File: src/rtl/fetch_decode_buffer.sv
// IF/ID boundary buffer: small FIFO of {instruction, pc_8} between fetch and decode.
// A taken-branch flush drops all queued entries; in_ready back-pressures the fetch PC.
module fetch_decode_buffer #(
    parameter int               WIDTH     = 18,
    parameter int               DEPTH     = 2,
    parameter logic [WIDTH-1:0] NOP_INSTR = '0
) (
    input  logic                         clk,
    input  logic                         reset,
    input  logic                         in_valid,
    input  logic [WIDTH-1:0]             instruction_in,
    input  logic [WIDTH-1:0]             pc_8_in,
    output logic                         in_ready,
    input  logic                         flush,
    output logic                         out_valid,
    output logic [WIDTH-1:0]             instruction_out,
    output logic [WIDTH-1:0]             pc_8_out,
    input  logic                         out_ready,
    output logic [$clog2(DEPTH+1)-1:0]   count,
    output logic                         overrun
);

    localparam int CW = $clog2(DEPTH+1);
    localparam int PW = (DEPTH > 1) ? $clog2(DEPTH) : 1;

    typedef struct packed {
        logic [WIDTH-1:0] instr;
        logic [WIDTH-1:0] pc8;
    } entry_t;

    entry_t          mem [DEPTH];
    logic [PW-1:0]   rd_ptr, wr_ptr;
    logic            push, pop;
    entry_t          head;

    function automatic logic [PW-1:0] ptr_inc(input logic [PW-1:0] p);
        return (p == PW'(DEPTH-1)) ? '0 : p + PW'(1);
    endfunction

    // in_ready is a pure function of state so fetch never sees a path from decode's out_ready
    assign in_ready  = (count < CW'(DEPTH));
    assign out_valid = (count != '0);
    assign push      = in_valid & in_ready & ~flush;
    assign pop       = out_valid & out_ready & ~flush;

    assign head            = mem[rd_ptr];
    assign instruction_out = out_valid ? head.instr : NOP_INSTR;
    assign pc_8_out        = out_valid ? head.pc8   : '0;

    always_ff @(posedge clk or negedge reset) begin
        if (!reset) begin
            count  <= '0;
            rd_ptr <= '0;
            wr_ptr <= '0;
        end else if (flush) begin
            count  <= '0;
            rd_ptr <= '0;
            wr_ptr <= '0;
        end else begin
            if (push) wr_ptr <= ptr_inc(wr_ptr);
            if (pop)  rd_ptr <= ptr_inc(rd_ptr);
            if (push && !pop)      count <= count + CW'(1);
            else if (pop && !push) count <= count - CW'(1);
        end
    end

    // Storage has no reset; outputs are masked by out_valid so stale contents never leak.
    always_ff @(posedge clk) begin
        if (push) mem[wr_ptr] <= '{instr: instruction_in, pc8: pc_8_in};
    end

    always_ff @(posedge clk or negedge reset) begin
        if (!reset)                           overrun <= 1'b0;
        else if (in_valid & ~in_ready & ~flush) overrun <= 1'b1;
    end

endmodule

File: config.mk
export PLATFORM = ihp-sg13g2
export DESIGN_NAME = fetch_decode_buffer
export DESIGN_NICKNAME = d
export VERILOG_FILES = /design/src/rtl/fetch_decode_buffer.sv
export SDC_FILE = /design/constraint.sdc
export NUM_CORES = 1
export LEC_CHECK = 0
export BUFFER_PORTS_ARGS = -buffer_cell sg13g2_buf_2
export CAP_MARGIN = 10
export CORE_MARGIN = 18
export CORE_UTILIZATION = 30
export DETAILED_ROUTE_END_ITERATION = 10
export HOLD_SLACK_MARGIN = 0.12
export SYNTH_ARGS = -nofsm -noshare
export SYNTH_HDL_FRONTEND = slang
export SYNTH_SLANG_ARGS = --single-unit
File: constraint.sdc
create_clock -name clk -period 1.19 [get_ports clk]
set_input_delay 0.0595 -clock clk [delete_from_list [all_inputs] [get_ports clk]]
set_output_delay 0.0595 -clock clk [all_outputs]
set_load 0.005 [all_outputs]
==> results of run 1 <==
==> cells in the final DEF, fill, tap and decap left out <==
master         synthesis  final
nor2b_2                0      1
inv_1                  3      6
dlygate4sd3_1          0     41
mux2_2                13     13
a22oi_1                1      1
a21oi_1               37     37
nor2_1                 4      3
nor2_2                 0      1
nand2b_2               1      1
buf_1                 12     16
buf_8                  2      8
nor2b_1                2      1
dfrbpq_1              77     75
buf_2                  0     90
nand2_1               36     36
nand2b_1              38     38
dfrbpq_2               0      2
xnor2_1                1      1
o21ai_1                2      2
buf_4                  0      5
buf_16                 6     16
nor3_2                 2      2
mux2_1                60     60
tiehi                  1     72
nand3b_1               1      1
xor2_1                 1      1
==> how the worst max path moves through the flow <==
stage | startpoint | to | slack (ns) | cells after the start
floorplan | count[1] | mem[0][0] | 0.26 | 5
global placement | count[1] | mem[0][9] | 0.16 | 5
detailed placement | count[1] | mem[0][35] | 0.11 | 5
CTS | count[1] | instruction_out[0] | 0.01 | 6
global route | rd_ptr | pc_8_out[12] | 0.004 | 5
finish | count[0] | count[0] | 0.09 | 4
==> state kept, by name (all words and copies together) (netlist names) <==
| register | flops |
|---|---|
| mem | 72 |
| count | 2 |
| overrun | 1 |
| rd_ptr | 1 |
| wr_ptr | 1 |
==> worst max-delay path: stages (launching register included) <==
cell           delay (ns)
dfrbpq_2             0.21
nor2b_2              0.14
mux2_2               0.19
a21oi_1              0.06
dlygate4sd3_1        0.37
==> layer usage <==
metal | track usage | share of wire
Metal2 | 0.128 | 0.55
Metal3 | 0.0827 | 0.44
Metal4 | 0 | 0.0054
Metal5 | 0 | 0
==> where the power goes <==
part           switching (W)  internal, W
Combinational       0.000373     0.000709
Clock               0.000841      0.00202
Sequential          0.000232      0.00438
==> per-stage QoR <==
stage,cells,hold WS (ns)
after global routing,530,0.304
after CTS,529,0.288
final,530,0.284
after floorplan,371,0.112
after detailed placement,468,0.251
after global placement,468,0.249
==> layout make-up <==
cell class	instances	area [um2]	area share
clock buffer	17	749	0.0799
sequential	77	3780	0.402
timing repair buffer	159	1840	0.196
multi-input combinational	199	2460	0.262
inverter	3	16.3	0.00174
clock inverter	3	16.3	0.00174
tie	72	523	0.0557
==> logic make-up (layout without fill, tap and decap cells) <==
kind of cell	Yosys count	after routing	share of synthesized area
and+or+nand+nor	84	84	0.107
DFF	77	77	0.567
buffers and inverters	23	182	0.0635
muxes	73	73	0.203
other	1	72	0.00109
xor gates and xnor gates	2	2	0.00436
AOI/OAI and AO/OA	40	40	0.0548
==> Yosys cell counts, types with 2 or more instances <==
master / instances / area share
dfrbpq_1: 77 / 0.57
mux2_1: 60 / 0.16
nand2b_1: 38 / 0.052
a21oi_1: 37 / 0.050
nand2_1: 36 / 0.039
mux2_2: 13 / 0.039
buf_1: 12 / 0.013
buf_16: 6 / 0.041
nor2_1: 4 / 0.0044
inv_1: 3 / 0.0025
buf_8: 2 / 0.0071
nor2b_1: 2 / 0.0027
nor3_2: 2 / 0.0049
o21ai_1: 2 / 0.0027
==> repair_timing <==
action,4_1_cts,5_1_grt
endpoints found under the setup margin,29,27
setup buffers,0,1
resized for setup,9,11
hold buffers,41,0
pin swaps,0,0
endpoints found under the hold margin,82,0
==> summary.txt, run 1 <==
Worst Tran Pin Value: 0.231 ns
critical path endpoint category: flip-flop
final setup TNS: 0 ns
First-pass DRT Iterations: 4
Place WS: 0.115 ns
worst r2r src: count[0]
yosys warns: 1
clock buffer count from CTS: 17
initial antenna violation count: 0
Final Skew: 0.00290 ns
Design Area, Final: 9380 um2
min cycle time layout: 1.10 ns
Worst Path Arrival: 1.28 ns
Root Buffer: buf_8
period utilisation layout: 0.927
Reg2Reg Depth: 4
Net count, final: 570
Final WS setup: 0.0874 ns
total power: 0.00855 W
CP Max Fanout: 6
slew margin rel.: 0.908
height of the die: 185 um
number of global-route vias before repair: 2974
LEAKAGE: 858 nW
post-synthesis cell type count: 20
GP Congestion: 0.504
Max H-tree Level: 4
row cnt: 39
I/O Pins: 82
final hold violation count: 0
Die ar.: 34200 um2
wire per inst: 23.3 um
proportion of layout cells with a drive suffix above 1: 0.262
Critical Path RT: 1.37 ns
die width: 185 um
Starting Density: 0.304
port bufs: 81
unrepaired setup endpoints after global routing: no
CTS Buffer Depth: 2
reg-to-reg endpoint: count[0]
Metal4 wire length: 67 um
length of routed wiring on Metal2: 6840 um
GR Overflow Total: 0
Clock transition at path regs: 0.03 ns
peak supply drop: 5.43 mV
HPWL Detailed: 9490 um
Starting DRT DRC Count: 89
status: complete, but fails checks
Metal3 routed WL: 5420 um
Fill cells: 1288
num tapcells: 0
WS Path Type: reg -> reg
Sink Count: 77
syn_area_per_cell: 22.2 um2
violated checks: max-fanout violations
Diodes inserted: 0
Via-to-Cell Ratio: 4.90
clock tree from TritonCTS: built
global-route wire length before repair: 19600 um
largest net degree at the start of global routing: 17
worst hold start: overrun
Area growth, synth to finish: 40.9%
via count: 2596
Worst-Skew Late Latency: 0.29 ns
Max Cap Viol: 0
WHS Path Cells: 1
wirelength, routed: 12300 um
Post-synth top flop: dfrbpq_1
r2r setup slk: 0.09 ns
final setup vio count: 0
Core Box Area: 21900 um2
worst min path class: reg -> reg
sequential fraction of the synthesis area: 0.567
pins over their fanout limit: 1
#FFs+latches synth: 77
PwrDens: 912 nW/um2
hold endpoint: overrun
Post-Synthesis Cells: 300
Critical Path Source Type: flip-flop
total track usage: 0.0516
pins over their slew limit: 0
Syn Std Cell Area: 6660 um2
DRC: 0
Post-DP Area: 7850 um2
post-layout util: 0.429
f_max: 0.907 GHz
Final ANT Viol Nets: 0
Power figures use the tool's default switching activity.
==> run 2: changes to the inputs <==
Settings changed: ABC_AREA set to 1.
==> summary.txt, run 2 <==
status: complete, but fails checks (unchanged)
violated checks: max-fanout violations (unchanged)
GP Congestion: 0.507 (was 0.504)
WS Path Type: reg -> out (was reg -> reg)
mux cell area share after synthesis: 0 (was 0.203)
Post-synth top flop: dfrbpq_1 (unchanged)
Post-Synthesis Cells: 427 (was 300)
most common cell after layout, fill and taps aside: o21ai_1 (was buf_2)
Max Cap Viol: 0 (unchanged)
Starting Density: 0.305 (was 0.304)
yosys warns: 1 (unchanged)
fraction of synthesized cell area in xor and xnor cells: 0.00217 (was 0.00436)
final setup vio count: 0 (unchanged)
GR Overflow Total: 0 (unchanged)
via count: 3235 (was 2596)
Starting DRT DRC Count: 133 (was 89)
slew margin rel.: 0.931 (was 0.908)
CP delay by family, top: buffers and inverters (unchanged)
period utilisation layout: 0.927 (about the same)
Clock transition at path regs: 0.03 ns (about the same)
worst min path class: reg -> reg (unchanged)
fraction of the mapped netlist area in simple logic gates: 0.100 (was 0.107)
Critical Path Source Type: flip-flop (unchanged)
pins over their slew limit: 0 (unchanged)
Most flops, register: mem (unchanged)
Syn Std Cell Area: 6690 um2 (was 6660 um2)
total track usage: 0.0545 (was 0.0516)
synth cell count leaders: o21ai_1, nand2_1, inv_1, dfrbpq_1, a21oi_1 (was dfrbpq_1, mux2_1, nand2b_1, a21oi_1, nand2_1)
placed insts: 601 (was 468)
HPWL Detailed: 10000 um (was 9490 um)
LEAKAGE: 836 nW (was 858 nW)
I/O Pins: 82 (unchanged)
wire per inst: 20.1 um (was 23.3 um)
final setup TNS: 0 ns (unchanged)
commonest cells after routing, fill and taps aside: o21ai_1, buf_2, inv_1 (was buf_2, dfrbpq_1, tiehi)
Place WS: 0.0468 ns (was 0.115 ns)
largest family of logic cells by synthesized area: compound AO/OA/AOI/OAI gates (was multiplexers)
top cell type's share of synthesized area: 0.564 (was 0.567)
sequential fraction of the synthesis area: 0.564 (was 0.567)
proportion of layout cells with a drive suffix above 1: 0.194 (was 0.262)
height of the die: 185 um (about the same)
most frequent cell after synthesis: o21ai_1 (was dfrbpq_1)
clock buffer count from CTS: 17 (unchanged)
min cycle time layout: 1.10 ns (about the same)
initial antenna violation count: 0 (unchanged)
largest net degree at the start of global routing: 17 (unchanged)
critical path's largest stage delay: 0.22 ns (was 0.37 ns)
CP bufs+invs: 4 (was 1)
port bufs: 81 (unchanged)
Worst-Skew Late Latency: 0.30 ns (was 0.29 ns)
Largest regs: mem (72), count (2) (unchanged)
First-pass DRT Iterations: 4 (unchanged)
DRC: 0 (unchanged)
peak supply drop: 13.0 mV (was 5.43 mV)
Die ar.: 34400 um2 (was 34200 um2)
row cnt: 39 (unchanged)
die width: 185 um (about the same)
CP max stage cell: dfrbpq_2 (was dlygate4sd3_1)
number of global-route vias before repair: 3367 (was 2974)
Worst Tran Pin Value: 0.174 ns (was 0.231 ns)
CP Max Fanout: 8 (was 6)
pins over their fanout limit: 1 (unchanged)
unrepaired setup endpoints after global routing: yes (was no)
critical path endpoint category: output pin (was flip-flop)
Root Buffer: buf_8 (unchanged)
CTS Buffer Depth: 2 (unchanged)
PwrDens: 1230 nW/um2 (was 912 nW/um2)
final hold violation count: 0 (unchanged)
area fraction in compound gates after synthesis: 0.202 (was 0.0548)
clock tree from TritonCTS: built (unchanged)
Sink Count: 77 (unchanged)
Via-to-Cell Ratio: 4.83 (was 4.90)
num tapcells: 0 (unchanged)
Net count, final: 710 (was 570)
Final Skew: 0.00388 ns (was 0.00290 ns)
Critical Path RT: 1.13 ns (was 1.37 ns)
most area-consuming cells after synthesis: dfrbpq_1, o21ai_1, nand2_1 (was dfrbpq_1, mux2_1, nand2b_1)
Area growth, synth to finish: 43.2% (was 40.9%)
Largest register FFs: 72 (unchanged)
wirelength, routed: 13400 um (was 12300 um)
Non-Filler Instances: 670 (was 530)
Max H-tree Level: 4 (unchanged)
Final ANT Viol Nets: 0 (unchanged)
global-route wire length before repair: 20900 um (was 19600 um)
Core Box Area: 21900 um2 (about the same)
Final WS setup: 0.0870 ns (was 0.0874 ns)
Diodes inserted: 0 (unchanged)
Worst Path Arrival: 1.04 ns (was 1.28 ns)
f_max: 0.907 GHz (about the same)
area leader, netlist: dfrbpq_1 (unchanged)
#FFs+latches synth: 77 (unchanged)
CP Cell Sequence: inv_4 -> nand2_2 -> buf_8 -> buf_16 -> o21ai_1 -> a21oi_1 -> buf_2 (was nor2b_2 -> mux2_2 -> a21oi_1 -> dlygate4sd3_1)
post-synthesis cell type count: 17 (was 20)
syn_area_per_cell: 15.7 um2 (was 22.2 um2)
-- run 2: logic make-up (layout without fill, tap and decap cells) --
family / count (synthesis) / count (layout)
AOI/OAI and AO/OA: 149 / 149
buffers and inverters: 108 / 280
and+or+nand+nor: 91 / 91
DFF: 77 / 77
other: 1 / 72
xor gates and xnor gates: 1 / 1
-- run 2: final cells by class --
class	count	area, um2
fillers	1355	12400
inverters	80	454
clock buffers	17	749
tie cells	72	523
multi-input cells	241	2040
clock inverters	3	16.3
repair buffers	180	2020
flip-flops and latches	77	3780
-- run 2: report_power, final --
group | switching (W) | internal [W] | total (W)
Combinational | 0.00159 | 0.00157 | 0.00316
Clock | 0.000865 | 0.00202 | 0.00288
Sequential | 0.000439 | 0.00527 | 0.00571
Total | 0.00289 | 0.00886 | 0.0118
-- run 2: path summary, 6_finish.rpt --
path,end,from,depth (start not counted),slack [ns]
worst min register to register,mem[0][34],mem[0][34],2,0.29
min in group asynchronous,count[1],reset,2,0.35
worst max-delay path,instruction_out[9],count[1],7,0.09
max in group asynchronous,count[0],reset,2,0.82
worst min-delay path,mem[0][34],mem[0][34],2,0.29
worst max register to register,count[1],count[1],12,0.11
-- run 2: worst min-delay path: cells and delay by family, from the launching register on --
kind | cells | cell delay (ns)
flip-flops | 1 | 0.18
AND/OR/NAND/NOR | 1 | 0.04
AO/OA/AOI/OAI | 1 | 0.04
-- run 2: what timing repair did --
action / CTS / global route
hold buffers: 40 / 0
setup endpoints to repair: 33 / 37
setup buffers: 0 / 9
pin swaps: 0 / 2
gates resized for setup: 11 / 22
endpoints found under the hold margin: 82 / 0
-- run 2: through the flow --
stage               total power, W  cell area, um2  hold slack, ns  utilization
floorplan                  0.00735            7210           0.157            -
detailed placement         0.00844            7920           0.258        0.361
finish                      0.0118            9580           0.289        0.437
global placement           0.00831            7900           0.251        0.360
CTS                         0.0116            9380           0.291        0.428
global route                0.0124            9580           0.302        0.437
-- run 2: layer usage --
| layer | track usage | wire (um) | up-vias |
|---|---|---|---|
| Metal1 | - | - | 1825 |
| Metal2 | 0.139 | 7560 | 1380 |
| Metal3 | 0.0850 | 5710 | 30 |
| Metal4 | 0 | 167 | 0 |
| Metal5 | 0 | 0 | - |
